==> config.mk <==
export PLATFORM = asap7
export DESIGN_NAME = vcr_ovc_state_track
export DESIGN_NICKNAME = d
export VERILOG_FILES = /design/src/rtl/vcr_ovc_state_track.sv
export SDC_FILE = /design/constraint.sdc
export NUM_CORES = 1
export LEC_CHECK = 0
export BUFFER_PORTS_ARGS = -buffer_cell BUFx4_ASAP7_75t_R
export CAP_MARGIN = 0
export CORE_ASPECT_RATIO = 0.9
export CORE_UTILIZATION = 40
export CORNER = TC
export DETAILED_ROUTE_END_ITERATION = 12
export HOLD_SLACK_MARGIN = 10.0
export MAX_ROUTING_LAYER = M5
export PLACE_DENSITY_LB_ADDON = 0.3
export SLEW_MARGIN = 20
export SYNTH_ARGS = -nofsm -noshare
export SYNTH_HDL_FRONTEND = slang
export SYNTH_SLANG_ARGS = --single-unit
==> constraint.sdc <==
# times in ps, capacitances in fF
create_clock -name clk -period 620 [get_ports clk]
set_input_delay 124 -clock clk [delete_from_list [all_inputs] [get_ports clk]]
set_output_delay 124 -clock clk [all_outputs]
set_load 1 [all_outputs]
==> src/rtl/vcr_ovc_state_track.sv <==
// Per-output-VC allocation state, owner capture and downstream credit tracking for one output port.
// Optional build macro VCR_OVC_ATOMIC_ALLOC_EN holds a released VC in DRAIN until every credit is back.
module vcr_ovc_state_track #(
  parameter int num_vcs     = 4,
  parameter int num_ports   = 5,
  parameter int buffer_size = 8,
  localparam int cred_width = $clog2(buffer_size + 1)
) (
  input  logic                         clk,
  input  logic                         reset,
  input  logic [num_vcs-1:0]           gnt_ovc,
  input  logic [num_vcs*num_ports-1:0] sel_ovc_ip,
  input  logic [num_vcs*num_vcs-1:0]   sel_ovc_ivc,
  input  logic                         flit_valid,
  input  logic [num_vcs-1:0]           flit_sel_ovc,
  input  logic                         flit_tail,
  input  logic                         cred_valid,
  input  logic [num_vcs-1:0]           cred_sel_ovc,
  output logic [num_vcs-1:0]           elig_ovc,
  output logic [num_vcs-1:0]           full_ovc,
  output logic [num_vcs-1:0]           empty_ovc,
  output logic [num_vcs*num_ports-1:0] owner_ovc_ip,
  output logic [num_vcs*num_vcs-1:0]   owner_ovc_ivc,
  output logic [num_vcs-1:0]           error_ovc,
  output logic [2*num_vcs-1:0]         state_dbg
);

  // Handshake: a grant, flit or credit is taken on the rising edge it is presented;
  // there is no back-pressure, so every presented event must be consumed or flagged.
  typedef enum logic [1:0] {
    st_idle   = 2'd0,
    st_active = 2'd1,
    st_drain  = 2'd2
  } ovc_state_e;

  localparam logic [cred_width-1:0] cred_max = cred_width'(buffer_size);
  localparam logic [cred_width-1:0] cred_one = cred_width'(1);

  ovc_state_e            state_q  [num_vcs];
  logic [cred_width-1:0] cred_q   [num_vcs];
  logic [cred_width-1:0] cred_nxt [num_vcs];
  logic [num_vcs-1:0]    flit_hit;
  logic [num_vcs-1:0]    cred_hit;
  logic [num_vcs-1:0]    err_set;

  assign flit_hit = flit_sel_ovc & {num_vcs{flit_valid}};
  assign cred_hit = cred_sel_ovc & {num_vcs{cred_valid}};

  // A flit and a credit on the same VC cancel, so neither bound can be violated.
  always_comb begin
    for (int v = 0; v < num_vcs; v++) begin
      cred_nxt[v] = cred_q[v];
      err_set[v]  = 1'b0;
      if (gnt_ovc[v] && (state_q[v] != st_idle))
        err_set[v] = 1'b1;
      if (flit_hit[v] && (state_q[v] != st_active))
        err_set[v] = 1'b1;
      if (flit_hit[v] && !cred_hit[v]) begin
        if (cred_q[v] == '0) err_set[v] = 1'b1;
        else                 cred_nxt[v] = cred_q[v] - cred_one;
      end else if (cred_hit[v] && !flit_hit[v]) begin
        if (cred_q[v] == cred_max) err_set[v] = 1'b1;
        else                       cred_nxt[v] = cred_q[v] + cred_one;
      end
    end
  end

  always_comb begin
    for (int v = 0; v < num_vcs; v++) begin
      elig_ovc[v]          = (state_q[v] == st_idle);
      full_ovc[v]          = (cred_q[v] == '0);
      empty_ovc[v]         = (cred_q[v] == cred_max);
      state_dbg[2*v +: 2]  = state_q[v];
    end
  end

  always_ff @(posedge clk) begin
    if (reset) begin
      for (int v = 0; v < num_vcs; v++) begin
        state_q[v] <= st_idle;
        cred_q[v]  <= cred_max;
      end
      owner_ovc_ip  <= '0;
      owner_ovc_ivc <= '0;
      error_ovc     <= '0;
    end else begin
      error_ovc <= error_ovc | err_set;
      for (int v = 0; v < num_vcs; v++) begin
        cred_q[v] <= cred_nxt[v];
        case (state_q[v])
          st_idle: begin
            if (gnt_ovc[v]) begin
              state_q[v]                              <= st_active;
              owner_ovc_ip[v*num_ports +: num_ports]  <= sel_ovc_ip[v*num_ports +: num_ports];
              owner_ovc_ivc[v*num_vcs +: num_vcs]     <= sel_ovc_ivc[v*num_vcs +: num_vcs];
            end
          end
          st_active: begin
            if (flit_hit[v] && flit_tail) begin
`ifdef VCR_OVC_ATOMIC_ALLOC_EN
              state_q[v] <= st_drain;
`else
              state_q[v] <= st_idle;
`endif
            end
          end
          // Release once the count about to be registered shows every downstream slot free.
          st_drain: begin
            if (cred_nxt[v] == cred_max) state_q[v] <= st_idle;
          end
          default: state_q[v] <= st_idle;
        endcase
      end
    end
  end

endmodule
==> asap7_excerpts/config.mk <==
# Some lines of asap7/config.mk
# A value set with ?= is a default, which the design's own settings replace.
export DONT_USE_CELLS          = *x1p*_ASAP7* *xp*_ASAP7*
export DONT_USE_CELLS          += SDF* ICG*
export PLACE_DENSITY ?= 0.60
export MIN_ROUTING_LAYER       ?= M2
export MIN_CLK_ROUTING_LAYER   ?= M4
export MAX_ROUTING_LAYER       ?= M7
==> asap7_excerpts/tech.lef <==
# Some lines of asap7/lef/asap7_tech_1x_201209.lef
LAYER M1
  TYPE ROUTING ;
  DIRECTION VERTICAL ;
  PITCH 0.036 ;
  WIDTH 0.018 ;
END M1
LAYER M2
  TYPE ROUTING ;
  DIRECTION HORIZONTAL ;
  WIDTH 0.018 ;
  PITCH 0.045 0.036 ;
END M2
LAYER M3
  TYPE ROUTING ;
  DIRECTION VERTICAL ;
  PITCH 0.036 ;
  WIDTH 0.018 ;
END M3
LAYER M4
  TYPE ROUTING ;
  DIRECTION HORIZONTAL ;
  PITCH 0.048 ;
  WIDTH 0.024 ;
END M4
LAYER M5
  TYPE ROUTING ;
  DIRECTION VERTICAL ;
  PITCH 0.048 ;
  WIDTH 0.024 ;
END M5
LAYER M6
  TYPE ROUTING ;
  DIRECTION HORIZONTAL ;
  PITCH 0.064 ;
  WIDTH 0.032 ;
END M6
LAYER M7
  TYPE ROUTING ;
  DIRECTION VERTICAL ;
  PITCH 0.064 ;
  WIDTH 0.032 ;
  TYPE ROUTING ;
  DIRECTION VERTICAL ;
END M7
# Some lines of asap7/lef/asap7sc7p5t_28_R_1x_220121a.lef
SITE asap7sc7p5t
  CLASS CORE ;
  SIZE 0.054 BY 0.270 ;
END asap7sc7p5t
==> asap7_excerpts/setRC.tcl <==
# Some lines of asap7/setRC.tcl
# kohm/um and fF/um, for estimates until the routed wires are extracted.
set_layer_rc -layer M2 -resistance 4.62311E-02 -capacitance 1.84542E-01
set_layer_rc -layer M3 -resistance 3.63251E-02 -capacitance 1.53955E-01
set_layer_rc -layer M4 -resistance 2.03083E-02 -capacitance 1.89434E-01
set_layer_rc -layer M5 -resistance 1.93005E-02 -capacitance 1.71593E-01
set_layer_rc -layer M6 -resistance 1.18619E-02 -capacitance 1.76146E-01
set_layer_rc -layer M7 -resistance 1.25311E-02 -capacitance 1.47030E-01
set_wire_rc -signal -resistance 3.23151E-02 -capacitance 1.73323E-01
set_wire_rc -clock -resistance 5.13971E-02 -capacitance 1.44549E-01
==> asap7_excerpts/cells.lib <==
/* Parts of the Liberty data used for synthesis and timing (excerpt, values as in the source). It
   holds, for a selection of cell families, the type with the most instances after synthesis (run
   1). It also covers part of the worst setup path after synthesis (run 1). Some of that path's arcs
   have their delay table, in full. Where several tables fit an arc's edges, the slowest sets its
   delay; tables that set no delay on this path are left out. The other tables are samples, cut to
   their first index points. Units and nominal conditions, the same in each file, are given once.
   Other cells, attributes and tables are omitted. */
/* asap7/lib/NLDM/asap7sc7p5t_AO_RVT_TT_nldm_211120.lib.gz */
library (asap7sc7p5t_AO_RVT_TT_nldm_211120) {
  delay_model : table_lookup;
  capacitive_load_unit (1,ff);
  leakage_power_unit : "1pW";
  time_unit : "1ps";
  voltage_unit : "1V";
  nom_temperature : 25;
  nom_voltage : 0.7;
  operating_conditions (PVT_0P7V_25C) {
    process : 1;
    temperature : 25;
    voltage : 0.7;
  }
  lu_table_template (delay_template_7x7_x1) {
    variable_1 : input_net_transition;
    variable_2 : total_output_net_capacitance;
  }
  cell (AO21x1_ASAP7_75t_R) {
    area : 0.08748;
    pin (Y) {
      direction : output;
      function : "(A1 * A2) + (B)";
      timing () {
        related_pin : "B";
        timing_sense : positive_unate;
        timing_type : combinational;
        when : "(!A1 * A2)";
        cell_rise (delay_template_7x7_x1) {
          index_1 ("5, 10, 20, 40, 80, 160, 320");
          index_2 ("0.72, 1.44, 2.88, 5.76, 11.52, 23.04, 46.08");
          values ( \
            "13.7514, 16.8361, 22.6744, 34.1131, 56.8478, 102.229, 192.947", \
            "15.5146, 18.6053, 24.4576, 35.9069, 58.6537, 104.035, 194.757", \
            "18.483, 21.5831, 27.4473, 38.9215, 61.6826, 107.088, 197.803", \
            "22.6296, 25.7789, 31.7062, 43.225, 65.9805, 111.4, 202.116", \
            "28.2606, 31.4882, 37.377, 48.9099, 71.7842, 117.224, 207.939", \
            "35.554, 38.9825, 44.9759, 56.4801, 79.2972, 124.937, 215.767", \
            "44.4972, 48.3504, 54.6345, 66.1689, 88.9844, 134.457, 225.524" \
          );
        }
      }
    }
    pin (A1) {
      direction : input;
      capacitance : 0.556025;
      rise_capacitance : 0.556025;
      fall_capacitance : 0.547479;
    }
    pin (A2) {
      direction : input;
      capacitance : 0.57002;
      rise_capacitance : 0.57002;
      fall_capacitance : 0.56961;
    }
    pin (B) {
      direction : input;
      capacitance : 0.570737;
      rise_capacitance : 0.56451;
      fall_capacitance : 0.570737;
    }
  }
}
/* asap7/lib/NLDM/asap7sc7p5t_INVBUF_RVT_TT_nldm_220122.lib.gz */
library (asap7sc7p5t_INVBUF_RVT_TT_nldm_211120) {
  lu_table_template (delay_template_7x7_x1) {
    variable_1 : input_net_transition;
    variable_2 : total_output_net_capacitance;
  }
  cell (INVx1_ASAP7_75t_R) {
    area : 0.04374;
    leakage_power () {
      value : 51.1588;
    }
    pin (Y) {
      direction : output;
      function : "!A";
      timing () {
        related_pin : "A";
        timing_sense : negative_unate;
        timing_type : combinational;
        cell_fall (delay_template_7x7_x1) {
          index_1 ("5, 10, 20, 40, 80, 160, 320");
          index_2 ("0.72, 1.44, 2.88, 5.76, 11.52, 23.04, 46.08");
          values ( \
            "6.00518, 8.39622, 13.0781, 22.4237, 41.1426, 78.379, 153.031", \
            "7.71302, 10.1596, 14.8368, 24.1492, 42.761, 80.0613, 154.617", \
            "10.1061, 13.3743, 18.4017, 27.697, 46.399, 83.5346, 158.105", \
            "13.269, 17.8226, 24.5832, 35.049, 53.655, 90.7296, 165.181", \
            "17.3575, 23.7179, 33.1966, 47.1425, 68.0362, 105.158, 179.514", \
            "22.5185, 31.2389, 44.3655, 63.7283, 92.1292, 134.491, 208.906", \
            "28.6074, 40.4989, 58.5851, 85.3283, 124.678, 182.428, 267.697" \
          );
        }
      }
    }
    pin (A) {
      direction : input;
      capacitance : 0.619928;
      rise_capacitance : 0.619928;
      fall_capacitance : 0.619647;
    }
  }
}
/* asap7/lib/NLDM/asap7sc7p5t_SEQ_RVT_TT_nldm_220123.lib */
library (asap7sc7p5t_SEQ_RVT_TT_nldm_220123) {
  power_lut_template (passive_power_template_7x1) {
    variable_1 : input_transition_time;
  }
  cell (DFFHQNx1_ASAP7_75t_R) {
    area : 0.2916;
    leakage_power () {
      value : 229.737;
    }
    pin (QN) {
      direction : output;
      function : "IQN";
    }
    pin (CLK) {
      direction : input;
      capacitance : 0.474736;
      rise_capacitance : 0.474467;
      fall_capacitance : 0.474736;
      internal_power () {
        when : "(!D * !QN)";
        fall_power (passive_power_template_7x1) {
          index_1 ("5, 10");
          values ( \
            "0.573837, 0.570405" \
          );
        }
      }
    }
    pin (D) {
      direction : input;
      capacitance : 0.558822;
      rise_capacitance : 0.558822;
      fall_capacitance : 0.555706;
    }
    ff (IQN,IQNN) {
      clocked_on : "CLK";
      next_state : "!D";
    }
  }
}
/* asap7/lib/NLDM/asap7sc7p5t_SIMPLE_RVT_TT_nldm_211120.lib.gz */
library (asap7sc7p5t_SIMPLE_RVT_TT_nldm_211120) {
  lu_table_template (delay_template_7x7_x1) {
    variable_1 : input_net_transition;
    variable_2 : total_output_net_capacitance;
  }
  power_lut_template (power_template_7x7_x1) {
    variable_1 : input_transition_time;
    variable_2 : total_output_net_capacitance;
  }
  cell (NAND2x1_ASAP7_75t_R) {
    area : 0.08748;
    leakage_power () {
      value : 91.2355;
    }
    pin (Y) {
      direction : output;
      function : "(!A) + (!B)";
      timing () {
        related_pin : "A";
        timing_sense : negative_unate;
        timing_type : combinational;
        cell_rise (delay_template_7x7_x1) {
          index_1 ("5, 10, 20, 40, 80, 160, 320");
          index_2 ("0.72, 1.44, 2.88, 5.76, 11.52, 23.04, 46.08");
          values ( \
            "10.3771, 13.3413, 19.1228, 30.5845, 53.379, 98.8811, 189.833", \
            "12.0925, 15.154, 20.9162, 32.3863, 55.2153, 100.62, 191.583", \
            "15.7507, 18.7545, 24.5881, 36.0576, 58.8838, 104.254, 195.214", \
            "21.3315, 25.3203, 32.1452, 43.7216, 66.2966, 111.945, 202.613", \
            "29.1912, 34.8475, 43.9521, 58.3469, 81.6269, 126.7, 217.199", \
            "40.4332, 48.1528, 60.5689, 80.4883, 110.823, 157.212, 247.532", \
            "57.4361, 67.6185, 84.5849, 111.54, 153.242, 214.379, 309.309" \
          );
        }
      }
      internal_power () {
        related_pin : "B";
        rise_power (power_template_7x7_x1) {
          index_1 ("5, 10, 20");
          index_2 ("0.72, 1.44, 2.88");
          values ( \
            "0.193895, 0.201608, 0.207855", \
            "0.186267, 0.19231, 0.1993", \
            "0.178721, 0.183319, 0.190284" \
          );
        }
      }
    }
    pin (A) {
      direction : input;
      capacitance : 0.990183;
      rise_capacitance : 0.990183;
      fall_capacitance : 0.953971;
    }
    pin (B) {
      direction : input;
      capacitance : 0.990331;
      rise_capacitance : 0.988843;
      fall_capacitance : 0.990331;
    }
  }
}
; ---- Use of the excerpt's cells after synthesis (run 1)
[synth_cells_by_type]
columns = cell, n, total_area_um2
row1 = INVx1, 61, 2.668
row2 = DFFHQNx1, 60, 17.496
row3 = NAND2x1, 43, 3.762
row4 = AO21x1, 8, 0.700
row5 = other types (33), 155, 17.671
row6 = total, 327, 42.297

; ---- Worst setup path after synthesis (run 1), arc by arc
; Ideal clock, no wire load.
[synth_launch]
kind = input port to flip-flop
input_arrival_ps = 124.0
[synth_path_arcs]
columns = cell, arc, edge_in_out, input_transition_ps, load_fF, arc_delay_ps
row1 = NAND2x1, A->Y, fall->rise, 0.0, 1.08, 10.1
row2 = AO21x1, B->Y, rise->rise, 15.9, 3.21, 27.5
row3 = INVx1, A->Y, rise->fall, 31.9, 2.82, 21.8
row4 = FAx1, A->CON, fall->rise, 25.5, 0.97, 27.4
row5 = XNOR2x2, A->Y, rise->fall, 40.8, 1.51, 43.5
row6 = OAI21x1, A2->Y, fall->rise, 12.4, 0.58, 11.7
row7 = AND3x2, C->Y, rise->rise, 16.8, 0.56, 28.1
[synth_capture]
t_arrival_ps = 294.1
required_ps = 599.9
slack_ps = 305.7

==> results.cfg, run 1 <==
[run_status]
status = complete, no violations

[floorplanning]
floorplan.initialDensity_pct = 41.4
dieArea_um2 = 151
io-pin-count = 113
die_w_um = 12.8
dieHeight_um = 11.8
area_of_the_core_um2 = 102
rows = 35

[timing]
grt_setup_unrepaired = false
finalSetupTns_ps = 0
post-route-min-period_ps = 350
worst_slew_pin_slew_ps = 160
achievable_clock_frequency_mhz = 2860
final-hold-violation-count = 0
slew_headroom_pct = 50.1
timing.final.max_slew_violations = 0
setup_ws_ps = 270
setup-violations-final = 0
final_min_period_over_clock_period_pct = 56.4
clock-skew-final_ps = 3.66
final.hold.worst_slack_ps = 63.7

[cells_and_area]
area_growth_pct = 32.5
num_antenna_cells = 0
area_occupied_by_multi_input_gates_um2 = 20.5
final.fill_count = 556
fraction_of_final_layout_cells_sized_beyond_drive_strength_1_pct = 45.3
finish.utilization_pct = 54.9
seq_area_um2 = 17.5
finalNetCount = 487

[synthesis]
yosys.cell_types.count = 37
ys_ff_latch = 60
synth_warnings = 1
synthesis.area_per_instance_um2 = 0.129
synthesis.instances = 327
synth.yosys.seq_area_share_pct = 41.4
synth_area_um2 = 42.3

[critical_path]
critical_path_buf_inv_count = 1
worst_ep_required_time_ps = 496
cell_depth_of_the_worst_setup_path = 3
endpoint_kind = primary output
crit_arrival_ps = 226
timing.critical_path.cells = NAND3x2, NOR2x1, BUFx4
cp_slowest_stage_delay_ps = 75
crit_family = flip-flops
path_class = reg2out
critical-path-slowest-cell = DFFHQNx1
worst-r2r-cell-count = 5
critical_path.max_fanout = 4
timing.critical_path.from_type = register

[clock_network]
number_of_clock_sinks_seen_by_cts = 60
post_cts_hold_buffer_count = 0
cts-htree-levels = 3
numCtsBuffers = 9
clock_latency_ps = 62
cts_root_buf = BUFx4
cts_tree = built
cts_repair_resize_count = 0
postCtsSetupBuffers = 0
cts_buffer_depth = 2
clock_slew_at_the_register_clock_pins_of_the_worst_setup_and_hold_paths_ps = 24

[job]
drv_cap = 0

[placed_design]
io_buffer_count = 108
routabilityCongestion = 0.592
detailed_place_hpwl_um = 659
dp_slack_ps = 255

[power_and_ir_drop]
power_frac_clock_pct = 31.6
power.share.combinational_pct = 25.7
power.switching_fraction_pct = 29.2
seq_power_share_pct = 42.8
ir_worst_vdd_mv = 2.63
net-switching-power_mw = 0.0947
power.density_cell_area_nw_per_um2 = 5790
internal_power_mw = 0.230
total_leakage_power_nw = 49.8

[grt]
pin_count_of_the_biggest_net_entering_global_routing = 47
grt_first_pass_wirelength_um = 1400
gr-usage-all-layers_pct = 9.29
first_global_vias = 3010
globalRoute.totalOverflow = 0

[detailed_routing]
antenna_left = 0
route.detailed.wl_per_inst_um = 1.69
drt_pre_antenna_iters = 4
wl_um = 851
num_vias = 3082
via_per_inst = 6.10
drt-initial-drc-count = 69
post-route-drc-count = 0

[min_path]
hold_path_depth = 2
min_path_type = reg2reg
logic make-up (layout without fill, tap and decap cells):
logic type	after synthesis	after routing	synth area share, %
and+or+nand+nor	92	92	21.4
buffers and inverters	82	187	10.1
AOI/OAI and AO/OA	79	79	21.5
DFF	60	60	41.4
xor gates and xnor gates	9	9	3.58
other	1	4	0.103
adders and majority gates	4	4	1.93
sequential cells by signal, indices dropped and copies added, names as in the netlist:
name and flops:
state_q 4, error_ovc 4, owner_ovc_ivc 16, owner_ovc_ip 20
cred_q 16
final timing paths:
path                                   startpoint                 to  slack (ps)
worst max-delay path                 cred_q[1][2]       empty_ovc[1]         270
worst min-delay path            owner_ovc_ivc[12]  owner_ovc_ivc[12]          64
worst max register to register       cred_q[1][0]       cred_q[1][2]         388
worst min register to register  owner_ovc_ivc[12]  owner_ovc_ivc[12]          64
layout by cell type, fill, tap and decap left out, types with 5 or more instances in the layout:
cell,n
OA211x2,36
AO21x1,8
AND2x2,7
NAND2x1,43
DFFHQNx1,60
OA21x2,7
BUFx4,117
AND4x1,5
AND3x1,5
XNOR2x1,5
OR3x1,6
INVx1,61
NOR2x1,7
AO22x1,9
AOI21x1,8
synth_stat cells:
master    number  area share, %
AND2x2         7            1.4
AND2x4         1           0.34
AND3x1         5            1.0
AND3x2         1           0.24
AND4x1         5            1.2
AND5x1         2           0.55
AO21x1         8            1.7
AO21x2         2           0.48
AO221x1        1           0.34
AO22x1         9            2.8
AO32x1         2           0.55
AOI21x1        8            2.2
BUFx2         17            2.9
BUFx3          2           0.41
BUFx6f         1           0.34
DFFHQNx1      60             41
FAx1           4            1.9
INVx1         61            6.3
INVx2          1           0.14
NAND2x1       43            8.9
NAND2x2        4            1.4
NAND3x1        3            1.1
NAND3x2        1           0.69
NOR2x1         7            1.4
NOR2x2         2           0.69
OA211x2       36            9.9
OA21x2         7            1.7
OA22x2         1           0.34
OA33x2         1           0.34
OAI21x1        3           0.83
OAI22x1        1           0.34
OR2x2          4           0.83
OR3x1          6            1.2
OR4x1          1           0.24
TIELOx1        1           0.10
XNOR2x1        5            2.1
XNOR2x2        4            1.5
per-stage QoR:
step | area (um2) | cells | power [mW]
after global placement | 54.0 | 489 | 0.227
after global routing | 56.1 | 505 | 0.336
after detailed placement | 54.0 | 489 | 0.227
after CTS | 56.1 | 505 | 0.327
after floorplan | 42.4 | 330 | 0.197
final | 56.1 | 505 | 0.325
power groups by stage:
stage | clock network (mW) | registers (mW) | logic, mW
floorplan | 0 | 0.143 | 0.0541
global placement | 0 | 0.143 | 0.0832
detailed placement | 0 | 0.144 | 0.0837
CTS | 0.104 | 0.139 | 0.0842
global route | 0.108 | 0.140 | 0.0880
finish | 0.102 | 0.139 | 0.0833
worst reg2reg max path: stages, from the launching register on:
cell and delay (ps):
DFFHQNx1 71, INVx1 30, FAx1 34, XNOR2x2 45, OAI21x1 13, AND3x2 29
per-layer routing:
metal / wire (um) / track usage [%] / share of wire (%)
M3: 361 / 12.2 / 42
M6: 0 / - / 0
M7: 0 / - / 0
M4: 76 / 2.88 / 8.9
M5: 67 / 3.66 / 7.9
M2: 346 / 16.6 / 41
area by class of cell:
type | instances | share of cell area [%]
Multi-Input combinational cell | 184 | 36.5
Tap cell | 70 | 3.64
Sequential cell | 60 | 31.2
Clock inverter | 5 | 0.858
Timing Repair Buffer | 109 | 19.8
Inverter | 62 | 4.86
Tie cell | 4 | 0.312
Clock buffer | 11 | 2.78
(Power assumes the default switching activity.)
==> run 2: changes to the inputs <==
- clock period: 620 -> 291 ps (I/O delays scaled with it)
==> results.cfg, run 2 (same netlist as run 1, synthesis figures left out) <==
[run_status]
status = complete, no violations

[clock_network]
cts_repair_resize_count = 0
number_of_clock_sinks_seen_by_cts = 60
clock_slew_at_the_register_clock_pins_of_the_worst_setup_and_hold_paths_ps = 20
post_cts_hold_buffer_count = 0
clock_latency_ps = 61
cts_buffer_depth = 2
postCtsSetupBuffers = 0
cts_root_buf = BUFx4
numCtsBuffers = 9
cts-htree-levels = 3
cts_tree = built

[detailed_routing]
route.detailed.wl_per_inst_um = 1.65
wl_um = 835
num_vias = 3101
drt_pre_antenna_iters = 3
via_per_inst = 6.13
antenna_left = 0
post-route-drc-count = 0
drt-initial-drc-count = 77

[critical_path]
worst_ep_required_time_ps = 233
path_class = reg2out
timing.critical_path.from_type = register
critPathCapture = empty_ovc[1]
critical_path.max_fanout = 4
crit_arrival_ps = 221
worst-r2r-cell-count = 5
reg2reg_slack_ps = 61
worst_setup_path_startpoint = cred_q[1][2]
endpoint_kind = primary output
worst_r2r_endpoint = cred_q[1][2]
r2r_start = cred_q[1][0]

[timing]
post-route-min-period_ps = 279
final.hold.worst_slack_ps = 20.7
setup_ws_ps = 12.3
grt_setup_unrepaired = false
final_min_period_over_clock_period_pct = 95.8
achievable_clock_frequency_mhz = 3590
finalSetupTns_ps = 0
clock-skew-final_ps = 3.38
slew_headroom_pct = 51.1
final-hold-violation-count = 0
setup-violations-final = 0
worst_slew_pin_slew_ps = 156
timing.final.max_slew_violations = 0

[cells_and_area]
largest_register_ff_count = 20
finalNetCount = 489
num_antenna_cells = 0
area_growth_pct = 33.5
fraction_of_final_layout_cells_sized_beyond_drive_strength_1_pct = 45.4
top_register = owner_ovc_ip
layout.cells.most_common = BUFx4
largestRegisters = owner_ovc_ip (20), cred_q (16), owner_ovc_ivc (16)
final.fill_count = 517
most_frequent_cells_in_the_layout = BUFx4, INVx1, DFFHQNx1

[power_and_ir_drop]
power.density_cell_area_nw_per_um2 = 12600
total_leakage_power_nw = 50.5
ir_worst_vdd_mv = 5.47

[floorplanning]
die_w_um = 12.8
area_of_the_core_um2 = 102
io-pin-count = 113
dieHeight_um = 11.8
floorplan.initialDensity_pct = 41.4
rows = 35
dieArea_um2 = 151

[placed_design]
detailed_place_hpwl_um = 643
dp_slack_ps = 6.95
io_buffer_count = 108
routabilityCongestion = 0.577

[min_path]
min_path_type = in2reg

[grt]
gr-usage-all-layers_pct = 9.14
first_global_vias = 3000
grt_first_pass_wirelength_um = 1380
globalRoute.totalOverflow = 0
pin_count_of_the_biggest_net_entering_global_routing = 47

[job]
drv_cap = 0
-- run 2: cell count changes in the layout (fill, tap and decap cells not counted), sizes merged --
cell,previous run,this run
BUF,120,125
INV,67,63
-- run 2: worst min-delay path by stage --
stage | from | to | slack [ps] | depth (start not counted)
after detailed placement | owner_ovc_ip[16] | owner_ovc_ip[16] | 64 | 2
after CTS | reset | error_ovc[1] | 19 | 2
after global placement | owner_ovc_ip[16] | owner_ovc_ip[16] | 64 | 2
final | reset | error_ovc[1] | 21 | 2
after global routing | reset | state_q[0] | 18 | 2
after floorplan | cred_q[1][3] | cred_q[1][3] | 62 | 1
-- run 2: power by group --
| part | switching, mW | internal [mW] | total [mW] |
|---|---|---|---|
| Combinational | 0.0748 | 0.104 | 0.178 |
| Clock | 0.0896 | 0.149 | 0.238 |
| Sequential | 0.0225 | 0.274 | 0.296 |
| Total | 0.187 | 0.526 | 0.713 |
-- run 2: per-stage QoR --
stage                     util [%]  power [mW]  std cells  instance area [um2]
after floorplan                  -       0.419        330                 42.4
after CTS                     55.3       0.718        506                 56.5
after detailed placement      53.1       0.485        491                 54.2
after global routing          55.3       0.737        506                 56.5
final                         55.3       0.713        506                 56.5
after global placement        53.1       0.484        491                 54.2
-- run 2: layout make-up --
class / count / area (um2) / area share [%]
multi-input combinational: 184 / 20.5 / 36.3
sequential: 60 / 17.5 / 31.0
timing repair buffer: 111 / 11.3 / 20.0
inverter: 62 / 2.73 / 4.83
clock buffer: 14 / 2.19 / 3.87
tap: 70 / 2.04 / 3.62
tie: 4 / 0.175 / 0.310
clock inverter: 1 / 0.0729 / 0.129
-- run 2: per-layer routing --
metal | vias up | global-route usage, % | routed length (um)
M1 | 1257 | - | -
M2 | 1586 | 16.3 | 346
M3 | 184 | 11.9 | 347
M4 | 74 | 2.61 | 72
M5 | 0 | 4.07 | 69
M6 | 0 | - | 0
M7 | - | - | 0
-- run 2: critical path, cell delays in order (launching register included) --
cell and delay [ps]:
DFFHQNx1 74, NAND3x2 36, NOR2x1 18, BUFx4 31
==> run 3: changes to the inputs <==
- MAX_ROUTING_LAYER: M5 -> unset
- SKIP_LAST_GASP: unset -> 1
==> results.cfg, run 3 (same netlist as run 1, synthesis figures left out) <==
[critical_path]
path_class = reg2out
endpoint_kind = primary output
reg2reg_slack_ps = 60
worst_ep_required_time_ps = 233
timing.critical_path.from_type = register
critical_path.max_fanout = 5
crit_arrival_ps = 222

[detailed_routing]
wl_m3_um = 357
antenna_left = 0
wl_um = 854
drt_pre_antenna_iters = 4
m2_length_um = 334
via_per_inst = 6.18
drt-initial-drc-count = 61
post-route-drc-count = 0
route.detailed.wl_per_inst_um = 1.69
num_vias = 3125
m4_wirelength_um = 95

[cells_and_area]
largest_register_ff_count = 20
fraction_of_final_layout_cells_sized_beyond_drive_strength_1_pct = 45.4
most_frequent_cells_in_the_layout = BUFx4, INVx1, DFFHQNx1
num_antenna_cells = 0
area_growth_pct = 32.2
finalNetCount = 489
top_register = owner_ovc_ip
finalInstanceArea_um2 = 55.9
largestRegisters = owner_ovc_ip (20), cred_q (16), owner_ovc_ivc (16)
layout.cells.most_common = BUFx4
final-instance-count-excl-fill = 506

[clock_network]
numCtsBuffers = 9
cts_repair_resize_count = 0
clock_latency_ps = 61
cts-htree-levels = 3
post_cts_hold_buffer_count = 0
number_of_clock_sinks_seen_by_cts = 60
cts_root_buf = BUFx4
postCtsSetupBuffers = 0
clock_slew_at_the_register_clock_pins_of_the_worst_setup_and_hold_paths_ps = 20
cts_buffer_depth = 2
cts_tree = built

[timing]
final-hold-violation-count = 0
setup-violations-final = 0
timing.final.max_slew_violations = 0
clock-skew-final_ps = 3.36
finalSetupTns_ps = 0
grt_setup_unrepaired = false
final_min_period_over_clock_period_pct = 96.4
achievable_clock_frequency_mhz = 3570
worst_slew_pin_slew_ps = 155
post-route-min-period_ps = 280
slew_headroom_pct = 51.5

[placed_design]
detailed_place_hpwl_um = 654
dpl_cell_area_um2 = 54.2
routabilityCongestion = 0.537
io_buffer_count = 108
place.detailed.instances = 491

[grt]
gr-usage-all-layers_pct = 7.16
pin_count_of_the_biggest_net_entering_global_routing = 47
grt_first_pass_wirelength_um = 1390
globalRoute.totalOverflow = 0
first_global_vias = 2945

[floorplanning]
dieArea_um2 = 151
area_of_the_core_um2 = 102
floorplan.initialDensity_pct = 41.4
die_w_um = 12.8
rows = 35
dieHeight_um = 11.8
io-pin-count = 113

[job]
drv_cap = 0

[power_and_ir_drop]
total_leakage_power_nw = 49.5
ir_worst_vdd_mv = 4.87
power.density_cell_area_nw_per_um2 = 11800

[run_status]
status = complete, no violations

[min_path]
min_path_type = in2reg
## run 3: cell types whose count changed in the layout (fill, tap and decap cells not counted)
cell    change
BUFx10      +1
INVx3       -1
BUFx2       +1
BUFx24      -2
BUFx4f      +1
## run 3: worst paths after layout
kind                         start               end  depth (start not counted)
setup / recovery      cred_q[0][2]      empty_ovc[0]                          3
hold / removal               reset      error_ovc[1]                          2
setup reg to reg      cred_q[1][0]      cred_q[1][2]                          5
hold reg to reg   owner_ovc_ip[17]  owner_ovc_ip[17]                          2
## run 3: final cells by class
cell class                      count  area (um2)
Tie cell                            4       0.175
Fill cell                         559        46.2
Multi-Input combinational cell    184        20.5
Inverter                           62        2.73
Timing Repair Buffer              111        11.3
Clock buffer                       15        1.71
Sequential cell                    60        17.5
Tap cell                           70        2.04
## run 3: power by group
part	total (mW)	internal [mW]	switching [mW]
Combinational	0.179	0.104	0.0752
Clock	0.186	0.103	0.0831
Sequential	0.297	0.274	0.0226
Total	0.662	0.481	0.181
## run 3: worst max-delay path, cell delays in order (launching register included)
cell	delay, ps
DFFHQNx1	71
NAND3x1	34
NOR2x1	23
BUFx4	33
## run 3: metal layers
layer | part of all wire, % | GRT usage [%] | vias up
M7 | 0 | 0 | -
M6 | 0 | 0 | 0
M5 | 7.8 | 3.77 | 0
M4 | 11 | 3.96 | 75
M3 | 42 | 12.1 | 189
M2 | 39 | 15.8 | 1604
M1 | - | - | 1257
## run 3: per-stage QoR
step                setup slack [ps]  power, mW  util, %  hold slack (ps)
finish                          10.6      0.662     54.8             20.7
global route                   0.529      0.686     54.8             17.4
CTS                             9.25      0.668     54.8             18.7
detailed placement              7.15      0.485     53.1             63.6
global placement                11.9      0.484     53.1             63.7
floorplan                       42.5      0.419        -             61.8
